File: config.mk
export PLATFORM = ihp-sg13g2
export DESIGN_NAME = prog_loader
export DESIGN_NICKNAME = d
export VERILOG_FILES = /design/src/rtl/prog_loader_pkg.sv /design/src/rtl/word_assembler.sv /design/src/rtl/prog_loader.sv
export SDC_FILE = /design/constraint.sdc
export NUM_CORES = 1
export LEC_CHECK = 0
export ABC_AREA = 0
export ABC_CLOCK_PERIOD_IN_PS = 2100
export BUFFER_PORTS_ARGS = -buffer_cell sg13g2_buf_1
export CORE_MARGIN = 20
export CORE_UTILIZATION = 52
export DETAILED_ROUTE_END_ITERATION = 10
export GPL_TIMING_DRIVEN = 1
export PLACE_DENSITY = 0.81
export SETUP_SLACK_MARGIN = 0.4
export SYNTH_ARGS = -nofsm -noshare
export SYNTH_HDL_FRONTEND = slang
export SYNTH_SLANG_ARGS = --single-unit
File: constraint.sdc
create_clock -name clk -period 2.1 [get_ports clk]
set_clock_uncertainty 0.15 [all_clocks]
set_input_delay 0.525 -clock clk [delete_from_list [all_inputs] [get_ports clk]]
set_output_delay 0.525 -clock clk [all_outputs]
set_load 0.005 [all_outputs]
File: src/rtl/prog_loader_pkg.sv
// ============================================================================
// Module      : prog_loader_pkg
// Description : Shared loader state encoding, memory depth and byte-lane helpers.
// Revision    : 1.0 - initial release
// ============================================================================
`default_nettype none

package prog_loader_pkg;

    typedef enum logic [1:0] {
        ST_IDLE    = 2'd0,
        ST_COLLECT = 2'd1,
        ST_WRITE   = 2'd2,
        ST_DONE    = 2'd3
    } load_state_t;

    localparam int unsigned c_mem_words_default = 8192;
    localparam int unsigned c_byte_w            = 8;
    localparam int unsigned c_lanes             = 4;

    // Bit offset of the lane that receives the idx-th byte of a word.
    function automatic logic [4:0] lane_lsb(input logic [1:0] idx, input logic big_endian);
        return big_endian ? {~idx, 3'b000} : {idx, 3'b000};
    endfunction

endpackage : prog_loader_pkg

`default_nettype wire

File: src/rtl/word_assembler.sv
// ============================================================================
// Module      : word_assembler
// Description : Packs four stream bytes into a 32-bit word in the selected lane order.
// Revision    : 1.0 - initial release
// ============================================================================
`default_nettype none

module word_assembler
    import prog_loader_pkg::*;
#(
    parameter bit BIG_ENDIAN = 1'b1
) (
    input  logic        clk,
    input  logic        rst_n,
    input  logic        clear,
    input  logic        accept,
    input  logic [7:0]  byte_data,
    output logic [31:0] word_next,
    output logic        last
);

    logic [31:0] r_word;
    logic [1:0]  r_cnt;
    logic [4:0]  w_lsb;

    assign w_lsb = lane_lsb(r_cnt, BIG_ENDIAN);
    assign last  = accept && (r_cnt == 2'(c_lanes - 1));

    // Word including the byte being accepted this cycle, so the FSM can
    // register the complete word on the same edge as the final byte.
    always_comb begin
        word_next = r_word;
        if (accept) begin
            word_next[w_lsb +: c_byte_w] = byte_data;
        end
    end

    always_ff @(posedge clk or negedge rst_n) begin
        if (!rst_n) begin
            r_word <= '0;
            r_cnt  <= '0;
        end else if (clear) begin
            r_word <= '0;
            r_cnt  <= '0;
        end else if (accept) begin
            r_word <= word_next;
            r_cnt  <= r_cnt + 2'd1;
        end
    end

endmodule : word_assembler

`default_nettype wire

File: src/rtl/prog_loader.sv
// ============================================================================
// Module      : prog_loader
// Description : Streams bytes into instruction memory words, holding the CPU meanwhile.
// Revision    : 1.0 - initial release
// ============================================================================
`default_nettype none

module prog_loader
    import prog_loader_pkg::*;
#(
    parameter int unsigned MEM_WORDS  = c_mem_words_default,
    parameter bit          BIG_ENDIAN = 1'b1
) (
    input  logic        clk,
    input  logic        rst_n,
    input  logic        start,
    input  logic        abort,
    input  logic [31:0] base_addr,
    input  logic [13:0] word_count,
    input  logic        byte_valid,
    input  logic [7:0]  byte_data,
    output logic        byte_ready,
    output logic        write_en,
    output logic [31:0] write_address,
    output logic [31:0] instruc_data,
    output logic        cpu_hold,
    output logic        done,
    output logic        err
);

    load_state_t r_state;
    logic [31:0] r_addr;
    logic [13:0] r_remaining;
    logic        r_byte_ready;
    logic        r_write_en;
    logic [31:0] r_write_address;
    logic [31:0] r_instruc_data;
    logic        r_cpu_hold;
    logic        r_done;
    logic        r_err;

    logic        w_accept;
    logic        w_clear;
    logic        w_last;
    logic [31:0] w_word_next;
    logic        w_in_range;
    logic        w_unused_base_lsbs;

    // byte_ready is high exactly while in COLLECT, so it doubles as the state test.
    assign w_accept           = r_byte_ready & byte_valid & ~abort;
    assign w_clear            = ~r_byte_ready | abort;
    assign w_in_range         = ({2'b00, r_addr[31:2]} < 32'(MEM_WORDS));
    assign w_unused_base_lsbs = ^base_addr[1:0];

    word_assembler #(
        .BIG_ENDIAN (BIG_ENDIAN)
    ) u_word_assembler (
        .clk       (clk),
        .rst_n     (rst_n),
        .clear     (w_clear),
        .accept    (w_accept),
        .byte_data (byte_data),
        .word_next (w_word_next),
        .last      (w_last)
    );

    always_ff @(posedge clk or negedge rst_n) begin
        if (!rst_n) begin
            r_state         <= ST_IDLE;
            r_addr          <= '0;
            r_remaining     <= '0;
            r_byte_ready    <= 1'b0;
            r_write_en      <= 1'b0;
            r_write_address <= '0;
            r_instruc_data  <= '0;
            r_cpu_hold      <= 1'b0;
            r_done          <= 1'b0;
            r_err           <= 1'b0;
        end else begin
            r_write_en <= 1'b0;
            r_done     <= 1'b0;
            case (r_state)
                ST_IDLE: begin
                    if (start) begin
                        r_addr      <= {base_addr[31:2], 2'b00};
                        r_remaining <= word_count;
                        r_err       <= 1'b0;
                        r_cpu_hold  <= 1'b1;
                        if (word_count == 14'd0) begin
                            r_state <= ST_DONE;
                            r_done  <= 1'b1;
                        end else begin
                            r_state      <= ST_COLLECT;
                            r_byte_ready <= 1'b1;
                        end
                    end
                end
                ST_COLLECT: begin
                    if (abort) begin
                        r_state      <= ST_IDLE;
                        r_byte_ready <= 1'b0;
                        r_cpu_hold   <= 1'b0;
                    end else if (w_last) begin
                        r_state         <= ST_WRITE;
                        r_byte_ready    <= 1'b0;
                        r_write_en      <= w_in_range;
                        r_write_address <= r_addr;
                        r_instruc_data  <= w_word_next;
                    end
                end
                ST_WRITE: begin
                    if (abort) begin
                        r_state    <= ST_IDLE;
                        r_cpu_hold <= 1'b0;
                    end else if (!w_in_range) begin
                        r_state    <= ST_IDLE;
                        r_cpu_hold <= 1'b0;
                        r_err      <= 1'b1;
                    end else begin
                        r_addr      <= r_addr + 32'd4;
                        r_remaining <= r_remaining - 14'd1;
                        if (r_remaining == 14'd1) begin
                            r_state <= ST_DONE;
                            r_done  <= 1'b1;
                        end else begin
                            r_state      <= ST_COLLECT;
                            r_byte_ready <= 1'b1;
                        end
                    end
                end
                ST_DONE: begin
                    r_state    <= ST_IDLE;
                    r_cpu_hold <= 1'b0;
                end
                default: begin
                    r_state      <= ST_IDLE;
                    r_byte_ready <= 1'b0;
                    r_cpu_hold   <= 1'b0;
                end
            endcase
        end
    end

    assign byte_ready    = r_byte_ready;
    assign write_en      = r_write_en;
    assign write_address = r_write_address;
    assign instruc_data  = r_instruc_data;
    assign cpu_hold      = r_cpu_hold;
    assign done          = r_done;
    assign err           = r_err;

endmodule : prog_loader

`default_nettype wire

# Word-level counts from Yosys, hierarchy flattened
# Index checks and enable logic that the tools add are counted.
# op_classes
add_sub_neg	4
order_cmp	1
eq_ne	14
shifts	2
mux	48
bitwise_logic	6
n_reduce_logical	12
# ops
operator	count
$mux W32	6
$pmux W32 S2	1
$mux W14	3
$add A32 B3 Y32 const B	1
$bwmux W32	1
$shift A8 B7 Y32 const A	1
$shiftx A8 B7 Y32	1
$lt A30 B14 Y1 const B	1
$pmux W14 S2	1
$mux W1	22
$mux W2	9
$eq A14 B1 Y1 const B	1
$logic_not A14 Y1	1
$ne A2 B2 Y1 const B	7
$sub A14 B1 Y14 const B	1
$pmux W2 S4	1
$reduce_and A4 Y1	2
$neg A5 Y7	1
$reduce_and A7 Y1	1
$eq A2 B2 Y1 const B	3
$reduce_and A3 Y1	2
$pmux W1 S2	2
$pmux W1 S4	1
$reduce_bool A2 Y1	2
13 further kinds	15
# word_totals
ff_bits	151
inputBits	59
wordCells	99

# Longest topological paths before layout
# Gate-level depths: netlist of run 1.
# depth
ltp_word	7
depth_mapped	11

# By module
# Synthesis of run 1 repeated with hierarchy kept, for this count alone.
# hier_totals
hier_cells	691
hier_area_um2	13217.2
# modules_own_cells
module	instances	cells_per_inst	area_each_um2
prog_loader	1	557	10256.1
word_assembler	1	134	2961.1

# Worst setup path before layout of run 1
# Ideal clock, no wire load.
# synth_path
path_kind	input port to flip-flop
start	input abort
end	register r_write_address[28], in the netlist write_address[28]
arrival_ns	1.376
setup_slack_ns	0.452
stages	9
path_buffers	5
cell_sequence	buf_8 > nand2b_2 > buf_8 > nor3_2 > buf_2 > and2_1 > buf_8 > buf_2 > mux2_1
# synth_between
elab_chain_len	4
# synth_lines
item	line	source
start, declared	prog_loader.sv:17	input logic abort,
$not A1 Y1 (no source line) (*)	n/a	
$and A1 B1 Y1	prog_loader.sv:50	assign w_accept = r_byte_ready & byte_valid & ~abort;
$logic_and A1 B1 Y1	word_assembler.sv:27	assign last = accept && (r_cnt == 2'(c_lanes - 1));
$reduce_and A3 Y1 (no source line) (*)	n/a	
end signal, assigned	prog_loader.sv:107	r_write_address <= r_addr;
end, declared	prog_loader.sv:36	logic [31:0] r_write_address;
# Every way passes the cells marked *; elsewhere a longest branch is shown, timed or not.
# A chain may end at the register's enable or synchronous reset.

# Worst setup path in the final report of run 1
# layout_path
start	register r_state[1]
end	register r_remaining[7]
# layout_between
elab_chain_len	3
elab_cells_between_ends	8
# layout_lines
item	line	source
start, declared	prog_loader.sv:31	load_state_t r_state;
start signal, assigned	prog_loader.sv:69	r_state <= ST_IDLE;
start signal, assigned	prog_loader.sv:90	r_state <= ST_DONE;
start signal, assigned	prog_loader.sv:93	r_state <= ST_COLLECT;
$eq A2 B2 Y1 / $logic_not A2 Y1 (equally long branches)	prog_loader.sv:82	case (r_state)
$ne A2 B2 Y1 (no source line) / $reduce_bool A2 Y1 (equally long branches)	n/a	
$reduce_and A4 Y1 (no source line)	n/a	
end signal, assigned	prog_loader.sv:86	r_remaining <= word_count;
end signal, assigned	prog_loader.sv:121	r_remaining <= r_remaining - 14'd1;
end, declared	prog_loader.sv:33	logic [13:0] r_remaining;
# Parallel ways exist; a longest one is shown, timed or not.

==> results of run 1 <==
==> layer usage <==
metal | share of wire | global-route usage | routed length, µm | vias up
Metal1 | - | - | - | 2816
Metal5 | 0.00077 | 0 | 19 | -
Metal3 | 0.42 | 0.135 | 10600 | 216
Metal2 | 0.53 | 0.230 | 13200 | 2562
Metal4 | 0.045 | 0.00169 | 1110 | 3
==> sequential cells by signal, indices dropped and copies added (netlist names) <==
| signal | cells |
|---|---|
| byte_ready | 1 |
| cpu_hold | 1 |
| done | 1 |
| err | 1 |
| instruc_data | 32 |
| r_addr | 30 |
| r_remaining | 14 |
| r_state | 2 |
| u_word_assembler.r_cnt | 2 |
| u_word_assembler.r_word | 24 |
| write_address | 30 |
| write_en | 1 |
==> critical path: stages (launching register included) <==
cell and delay [ns]:
dfrbpq_1 0.25, buf_1 0.22, nand2b_2 0.16, buf_1 0.18
nor4_1 0.28, nand3b_1 0.14, o21ai_1 0.06, a21oi_1 0.08
==> final cells by class <==
cell class / count / share of cell area
tie: 2 / 0.000989
clock buffer: 49 / 0.102
inverter: 45 / 0.0167
timing repair buffer: 210 / 0.115
sequential: 139 / 0.464
multi-input combinational: 414 / 0.297
clock inverter: 11 / 0.00408
==> logic make-up (layout without fill, tap and decap cells) <==
logic type / Yosys count / after routing / share of synthesized area
and+or+nand+nor: 184 / 184 / 0.139
AOI/OAI and AO/OA: 177 / 177 / 0.139
DFF: 139 / 139 / 0.558
buffers and inverters: 104 / 315 / 0.0853
muxes: 51 / 51 / 0.0758
xor gates and xnor gates: 2 / 2 / 0.00238
other: 1 / 2 / 0.000594
==> cells in the final DEF (no fill, tap or decap), types with 4 or more instances in the layout <==
cell type,n
o21ai_1,45
nor3_1,8
buf_16,16
nand3b_1,4
nor2_1,44
buf_1,187
or2_1,7
nor4_1,13
dfrbpq_1,139
nand3_1,17
nand2b_1,5
mux2_1,51
a22oi_1,36
and4_1,4
inv_1,56
buf_2,14
a21o_1,7
nand4_1,8
a21oi_1,88
buf_8,41
nor2b_1,28
nand2_1,28
==> repair_timing <==
| action | in CTS | in global routing |
|---|---|---|
| endpoints found under the hold margin | 0 | 0 |
| resized for setup | 1 | 9 |
| pin swaps | 2 | 3 |
| setup endpoints to repair | 7 | 23 |
| setup buffers | 2 | 1 |
==> worst min path at each step <==
stage                                      from                     endpoint  slack, ns
finish              u_word_assembler.r_word[12]  u_word_assembler.r_word[12]       0.15
global route                      base_addr[29]                   r_addr[29]       0.17
CTS                 u_word_assembler.r_word[18]  u_word_assembler.r_word[18]       0.15
detailed placement  u_word_assembler.r_word[18]  u_word_assembler.r_word[18]       0.14
global placement    u_word_assembler.r_word[19]  u_word_assembler.r_word[19]       0.14
floorplan                            r_addr[10]                   r_addr[10]       0.12
==> stage by stage <==
stage	cell area (µm²)	total power (µW)	hold slack, ns
finish	14700	7700	0.148
global route	14700	7920	0.166
CTS	14700	7720	0.148
detailed placement	13100	4500	0.141
global placement	13100	4460	0.136
floorplan	12200	4310	0.120
==> power by group <==
group          switching (µW)  internal [µW]
clock network             949           2270
registers                 152           3860
logic                     269            200
total                    1370           6330
==> results by group, run 1 <==
STA
  – Number of hold violations in the final report: 0
  – Setup ws final: 0.448 ns
  – Achievable Freq: 605 MHz
  – Setup tns final: 0 ns
  – Max-fanout violation count: 1
  – Unrepaired setup endpoints after global routing: yes
  – Setup violations, final: 0
  – Slew Limit Fails: 0
  – Minimum clock period after layout: 1.65 ns
  – Period utilization: 0.786
  – Worst slew pin tran: 0.447 ns
  – Slew HR: 0.822

Clocking
  – Clock latency on the worst-skew pair: 0.37 ns
  – Clock Tree Root: buf_8
  – Clk sink count: 139
  – TritonCTS buffer count: 49
  – H-tree Lvls: 5
  – Hold Buf Count CTS: 0
  – Clock Path Buffers: 3
  – CTS tree: built
  – Worst-path clk slew: 0.02 ns

Logic synthesis
  – Synthesized cell area: 12200 µm²
  – Commonest cells post-synth: dfrbpq_1, a21oi_1, mux2_1
  – #FFs+latches synth: 139
  – Post-synth top area share: 0.558
  – Register area share after synthesis: 0.558
  – Most numerous cell in the Yosys netlist: dfrbpq_1
  – Yosys cell types: 32
  – Ranking of synthesized cells by area: dfrbpq_1, mux2_1, a21oi_1
  – Synth warn: 1
  – Mapped Cells: 658
  – Mean Syn Cell Area: 18.6 µm²
  – Area leader, netlist: dfrbpq_1
  – Primary FF master, synth: dfrbpq_1

Placed design
  – IO Port Bufs: 123
  – GP Congestion: 0.513
  – Inst Count DP: 807
  – Worst slack, placed: 0.159 ns
  – Estimated wirelength of the detail-placed design: 19000 µm

Route
  – Via count: 5597
  – Drt pass-1 iters: 5
  – Vias per cell: 6.43
  – Post-Route WL: 24800 µm
  – DRC: 0
  – ANT nets after route: 0
  – First DRT Iteration DRCs: 404
  – Routed wire per std cell: 28.5 µm

Worst setup path
  – Worst R2R End: r_remaining[7]
  – Critical path data arrival time: 1.74 ns
  – CP startpoint kind: register
  – WP data required: 2.19 ns
  – Critical Path Start: r_state[1]
  – Crit Path Class: reg -> reg
  – RR Startpoint: r_state[1]
  – Reg2reg path depth: 7
  – Worst setup path end: r_remaining[7]
  – Crit path max fanout: 8
  – R2R Setup Slk: 0.45 ns
  – Worst setup EP type: register

Cells and area
  – Multi-input logic area: 4360 µm²
  – Core Util, Final: 0.652
  – Fill count: 1038
  – Share of cells above drive strength 1: 0.0954
  – Layout net count: 920
  – Register Area: 6810 µm²
  – Area Growth Syn to Fin: 20.2%
  – Finished Layout Cells: 870
  – Antenna fix cells: 0

Floorplanning
  – Core area: 22500 µm²
  – Initial core utilization: 0.543
  – Ports: 128
  – Die width: 193 µm
  – Rows: 39
  – Chip Height: 193 µm
  – Tap cells: 0
  – DIE AREA: 37300 µm²

Global route
  – Tot GR Track Use: 0.0891
  – Grt ovf: 0
  – Largest net degree at the start of global routing: 17
  – Initial antenna violation count: 0
  – First-pass GRT wire length: 38200 µm
  – Vias in the first global route: 5594

Power
  – Leakage: 0.601 µW
  – Power per Cell Area: 525 nW/µm²
  – Maximum vdd drop: 7.57 mV

Outcome
  – Failing checks: max-fanout violations
  – Outcome: finished with violations

Flow run
  – Max-Cap Viols: 0

Worst hold path
  – Hold Crit Class: reg -> reg
  – WHS Path Cells: 2
Power figures use the tool's default switching activity.
==> run 2, diff against run 1 <==
--- a/config.mk
+++ b/config.mk
@@ -6,7 +6,7 @@
 export NUM_CORES = 1
 export LEC_CHECK = 0
 export ABC_AREA = 0
-export ABC_CLOCK_PERIOD_IN_PS = 2100
+export ABC_CLOCK_PERIOD_IN_PS = 1700
 export BUFFER_PORTS_ARGS = -buffer_cell sg13g2_buf_1
 export CORE_MARGIN = 20
 export CORE_UTILIZATION = 52
==> constraint.sdc (replaced) <==
create_clock -name clk -period 1.7 [get_ports clk]
set_clock_uncertainty 0.15 [all_clocks]
set_input_delay 0.425 -clock clk [delete_from_list [all_inputs] [get_ports clk]]
set_output_delay 0.425 -clock clk [all_outputs]
set_load 0.005 [all_outputs]
==> results by group, run 2 (synthesis results as in run 1) <==
Outcome
  – Outcome: finished with violations
  – Failing checks: max-fanout violations

Cells and area
  – Fill count: 823
  – Most common cell after layout, fill and taps aside: buf_1
  – Area Growth Syn to Fin: 36.9%
  – Max reg flops: 32
  – Commonest cells after routing, fill and taps aside: buf_1, dfrbpq_1, buf_8
  – Layout net count: 985
  – Antenna fix cells: 0
  – Register Area: 6830 µm²
  – Share of cells above drive strength 1: 0.252
  – Multi-input logic area: 4780 µm²

Placed design
  – Estimated wirelength of the detail-placed design: 19800 µm
  – GP Congestion: 0.525
  – Worst slack, placed: -0.0829 ns
  – IO Port Bufs: 123

Global route
  – Initial antenna violation count: 0
  – Tot GR Track Use: 0.100
  – Largest net degree at the start of global routing: 17
  – Grt ovf: 0
  – First-pass GRT wire length: 42300 µm
  – Vias in the first global route: 5929

Worst setup path
  – Crit Path Class: reg -> reg
  – WP data required: 1.80 ns
  – CP startpoint kind: register
  – Critical-path cell list: nor4_2 > nand4_1 > o21ai_1 > buf_8 > buf_16 > buf_1 > a21oi_2 > a21o_1
  – Slowest cell delay on critical path: 0.21 ns
  – Crit path max fanout: 8
  – Worst setup EP type: register
  – Critical path data arrival time: 1.63 ns
  – Critical path's slowest cell: o21ai_1

Route
  – Post-Route WL: 29400 µm
  – Routed wire per std cell: 31.5 µm
  – Metal3 wire length: 11700 µm
  – Vias per cell: 6.53
  – Via count: 6101
  – ANT nets after route: 0
  – DRC: 0
  – First DRT Iteration DRCs: 545
  – WL Metal4: 1620 µm
  – Metal2 wire length: 16100 µm
  – Top Metal Used: Metal4
  – Drt pass-1 iters: 5

STA
  – Setup tns final: 0 ns
  – Setup violations, final: 0
  – Unrepaired setup endpoints after global routing: yes
  – Worst slew pin tran: 0.278 ns
  – Period utilization: 0.898
  – Slew HR: 0.889
  – Number of hold violations in the final report: 0
  – Slew Limit Fails: 0
  – Minimum clock period after layout: 1.53 ns
  – Achievable Freq: 655 MHz
  – Max-fanout violation count: 1
  – Setup ws final: 0.173 ns

Floorplanning
  – Tap cells: 0
  – Initial core utilization: 0.543
  – Core area: 22500 µm²
  – Chip Height: 193 µm
  – Rows: 39
  – DIE AREA: 37300 µm²
  – Die width: 193 µm
  – Ports: 128

Power
  – Power per Cell Area: 588 nW/µm²
  – Leakage: 0.543 µW
  – Maximum vdd drop: 7.03 mV

Worst hold path
  – Hold Crit Class: in -> reg

Clocking
  – CTS tree: built
  – Clk sink count: 139
  – H-tree Lvls: 5
  – Clock Tree Root: buf_8
  – Clock latency on the worst-skew pair: 0.38 ns
  – Clock Path Buffers: 3
  – TritonCTS buffer count: 49
  – Worst-path clk slew: 0.03 ns
  – Hold Buf Count CTS: 0

Flow run
  – Max-Cap Viols: 0
[run 2: what timing repair did]
action,CTS,global route
endpoints found under the setup margin,123,106
setup buffers,32,15
pin swaps,13,11
gates resized for setup,60,100
cloned,0,0
[run 2: path summary, 6_finish.rpt]
check | cells past startpoint | from | slack (ns) | endpoint
worst max-delay path | 8 | r_addr[16] | 0.17 | r_remaining[0]
worst min-delay path | 3 | base_addr[22] | 0.08 | r_addr[22]
worst max register to register | 8 | r_addr[16] | 0.17 | r_remaining[0]
worst min register to register | 2 | instruc_data[30] | 0.15 | instruc_data[30]
max in group asynchronous | 3 | rst_n | 0.74 | u_word_assembler.r_word[22]
min in group asynchronous | 2 | rst_n | 0.36 | r_remaining[5]
[run 2: per-layer routing]
| metal | vias to the layer above | global-route usage |
|---|---|---|
| Metal1 | 2957 | - |
| Metal2 | 2889 | 0.265 |
| Metal3 | 255 | 0.143 |
| Metal4 | 0 | 0.00820 |
| Metal5 | - | 0 |
[run 2: worst max-delay path, delay by kind of cell (launching register included)]
family / cells / cell delay (ns)
DFF: 1 / 0.19
and+or+nand+nor: 2 / 0.38
buffers and inverters: 3 / 0.31
AOI/OAI and AO/OA: 3 / 0.37
[run 2: where the power goes]
part / total [µW] / switching (µW) / internal (µW)
logic: 845 / 434 / 410
clock network: 4010 / 1200 / 2810
registers: 4990 / 205 / 4780
total: 9840 / 1840 / 8000
[run 2: cell type report]
| type | instances | share of cell area |
|---|---|---|
| multi-input combinational | 414 | 0.286 |
| timing repair buffer | 275 | 0.197 |
| sequential | 139 | 0.408 |
| clock buffer | 49 | 0.0899 |
| inverter | 45 | 0.0148 |
| tie | 2 | 0.000868 |
| clock inverter | 11 | 0.00358 |
[run 2: per-stage QoR]
step                hold WS, ns  total power, µW  cell area (µm²)   util  cells
floorplan                 0.127             5370            12600      -    659
finish                   0.0752             9840            16700  0.743    935
CTS                      0.0704             9700            15800  0.702    920
detailed placement        0.141             5620            13600  0.603    828
global route             0.0472            10100            16700  0.743    935
global placement          0.138             5570            13600  0.603    828
==> run 3, diff against run 2 <==
--- a/config.mk
+++ b/config.mk
@@ -6,7 +6,7 @@
 export NUM_CORES = 1
 export LEC_CHECK = 0
 export ABC_AREA = 0
-export ABC_CLOCK_PERIOD_IN_PS = 1700
+export ABC_CLOCK_PERIOD_IN_PS = 1780
 export BUFFER_PORTS_ARGS = -buffer_cell sg13g2_buf_1
 export CORE_MARGIN = 20
 export CORE_UTILIZATION = 52
==> constraint.sdc (replaced) <==
create_clock -name clk -period 1.78 [get_ports clk]
set_clock_uncertainty 0.15 [all_clocks]
set_input_delay 0.445 -clock clk [delete_from_list [all_inputs] [get_ports clk]]
set_output_delay 0.445 -clock clk [all_outputs]
set_load 0.005 [all_outputs]
==> results by group, run 3 (synthesis results as in run 1) <==
STA
  – Period utilization: 0.850
  – Achievable Freq: 661 MHz
  – Worst slew pin tran: 0.334 ns
  – Max-fanout violation count: 1
  – Final hold slack: 0.0958 ns
  – Slew HR: 0.867
  – Minimum clock period after layout: 1.51 ns
  – Unrepaired setup endpoints after global routing: yes
  – Slew Limit Fails: 0
  – Setup violations, final: 0
  – Number of hold violations in the final report: 0

Placed design
  – Inst Count DP: 829
  – DP Area: 13500 µm²
  – IO Port Bufs: 123
  – Estimated wirelength of the detail-placed design: 19400 µm
  – GP Congestion: 0.529

Global route
  – First-pass GRT wire length: 40900 µm
  – Largest net degree at the start of global routing: 17
  – Grt ovf: 0
  – Tot GR Track Use: 0.0959
  – Vias in the first global route: 5891
  – Initial antenna violation count: 0

Floorplanning
  – Ports: 128
  – DIE AREA: 37300 µm²
  – Tap cells: 0
  – Chip Height: 193 µm
  – Core area: 22500 µm²
  – Rows: 39
  – Die width: 193 µm
  – Initial core utilization: 0.543

Route
  – Drt pass-1 iters: 6
  – Routed wire per std cell: 28.8 µm
  – Via count: 5867
  – Post-Route WL: 26800 µm
  – Vias per cell: 6.31
  – First DRT Iteration DRCs: 441
  – Metal3 wire length: 11200 µm
  – ANT nets after route: 0
  – DRC: 0
  – WL Metal4: 1510 µm
  – Metal2 wire length: 14000 µm

Worst hold path
  – Hold wc startpoint: base_addr[22]
  – Hold Crit Class: in -> reg

Cells and area
  – Post-route cell area: 15800 µm²
  – Core Util, Final: 0.704
  – Most common cell after layout, fill and taps aside: buf_1
  – Fill count: 949
  – Share of cells above drive strength 1: 0.185
  – Area Growth Syn to Fin: 29.7%
  – Layout net count: 980
  – Antenna fix cells: 0
  – Finished Layout Cells: 930
  – Commonest cells after routing, fill and taps aside: buf_1, dfrbpq_1, inv_1
  – Max reg flops: 32

Worst setup path
  – Critical-path cell list: nor4_2 > nand4_1 > o21ai_1 > buf_4 > buf_8 > buf_16 > buf_1 > o21ai_1 > a22oi_1
  – Critical path buffers and inverters: 4
  – Critical Path Start: r_addr[25]
  – Worst setup EP type: register
  – Crit path max fanout: 8
  – RR Startpoint: r_addr[25]
  – Critical path data arrival time: 1.59 ns
  – Most frequent CP cell: o21ai_1
  – CP delay by family, top: buffers and inverters
  – WP data required: 1.86 ns
  – Crit Path Class: reg -> reg
  – CP startpoint kind: register
  – Slowest cell delay on critical path: 0.18 ns
  – Critical path's slowest cell: dfrbpq_2

Power
  – Power per Cell Area: 587 nW/µm²
  – Leakage: 0.558 µW
  – Maximum vdd drop: 13.4 mV
  – Design Power: 9310 µW

Clocking
  – TritonCTS buffer count: 49
  – Clock latency on the worst-skew pair: 0.38 ns
  – Clk sink count: 139
  – H-tree Lvls: 5
  – Worst-path clk slew: 0.02 ns
  – Clock Tree Root: buf_8
  – Clock Path Buffers: 3
  – CTS tree: built
  – Hold Buf Count CTS: 0

Outcome
  – Outcome: finished with violations
  – Failing checks: max-fanout violations

Flow run
  – Max-Cap Viols: 0
==> run 3: per-stage QoR <==
step / TNS (ns) / setup WS (ns)
2_1_floorplan: 0 / 0.218
3_3_place_gp: 0 / 0.0878
3_5_place_dp: -0.101 / -0.0464
4_1_cts: 0 / 0.312
5_1_grt: 0 / 0.151
6_report: 0 / 0.267
==> run 3: timing repair <==
action	4_1_cts	5_1_grt
resized for setup	51	32
pin swaps	10	9
hold endpoints to repair	0	0
endpoints found under the setup margin	87	76
setup buffers	30	11
==> run 3: layout make-up <==
| type | instances | area, µm² | area share |
|---|---|---|---|
| inverters | 45 | 247 | 0.0156 |
| flip-flops and latches | 139 | 6820 | 0.431 |
| multi-input cells | 414 | 4640 | 0.293 |
| tie cells | 2 | 14.5 | 0.000916 |
| repair buffers | 270 | 2550 | 0.161 |
| clock buffers | 49 | 1500 | 0.0949 |
| clock inverters | 11 | 59.9 | 0.00378 |
==> run 3: worst register-to-register path: stages, from the launching register on <==
cell,delay (ns)
dfrbpq_2,0.18
nor4_2,0.18
nand4_1,0.17
o21ai_1,0.17
buf_4,0.16
buf_8,0.08
buf_16,0.07
buf_1,0.06
o21ai_1,0.06
a22oi_1,0.09
==> run 3: where the power goes <==
part,total [µW],internal (µW),switching [µW]
Clock,3810,2680,1130
Sequential,4750,4560,190
Combinational,737,351,386
==> run 3: metal layers <==
layer / up-vias / global-route usage / part of all wire
Metal3: 263 / 0.140 / 0.42
Metal5: - / 0 / 0.0013
Metal2: 2650 / 0.249 / 0.52
Metal1: 2950 / - / -
Metal4: 4 / 0.00808 / 0.056
==> run 3: worst paths after layout <==
| kind | end | slack, ns | depth (start not counted) |
|---|---|---|---|
| max | r_remaining[2] | 0.27 | 9 |
| min | r_addr[22] | 0.1 | 3 |
| max reg2reg | r_remaining[2] | 0.27 | 9 |
| min reg2reg | r_addr[13] | 0.15 | 2 |
| max in group asynchronous | instruc_data[10] | 0.72 | 3 |
| min in group asynchronous | r_addr[20] | 0.45 | 2 |
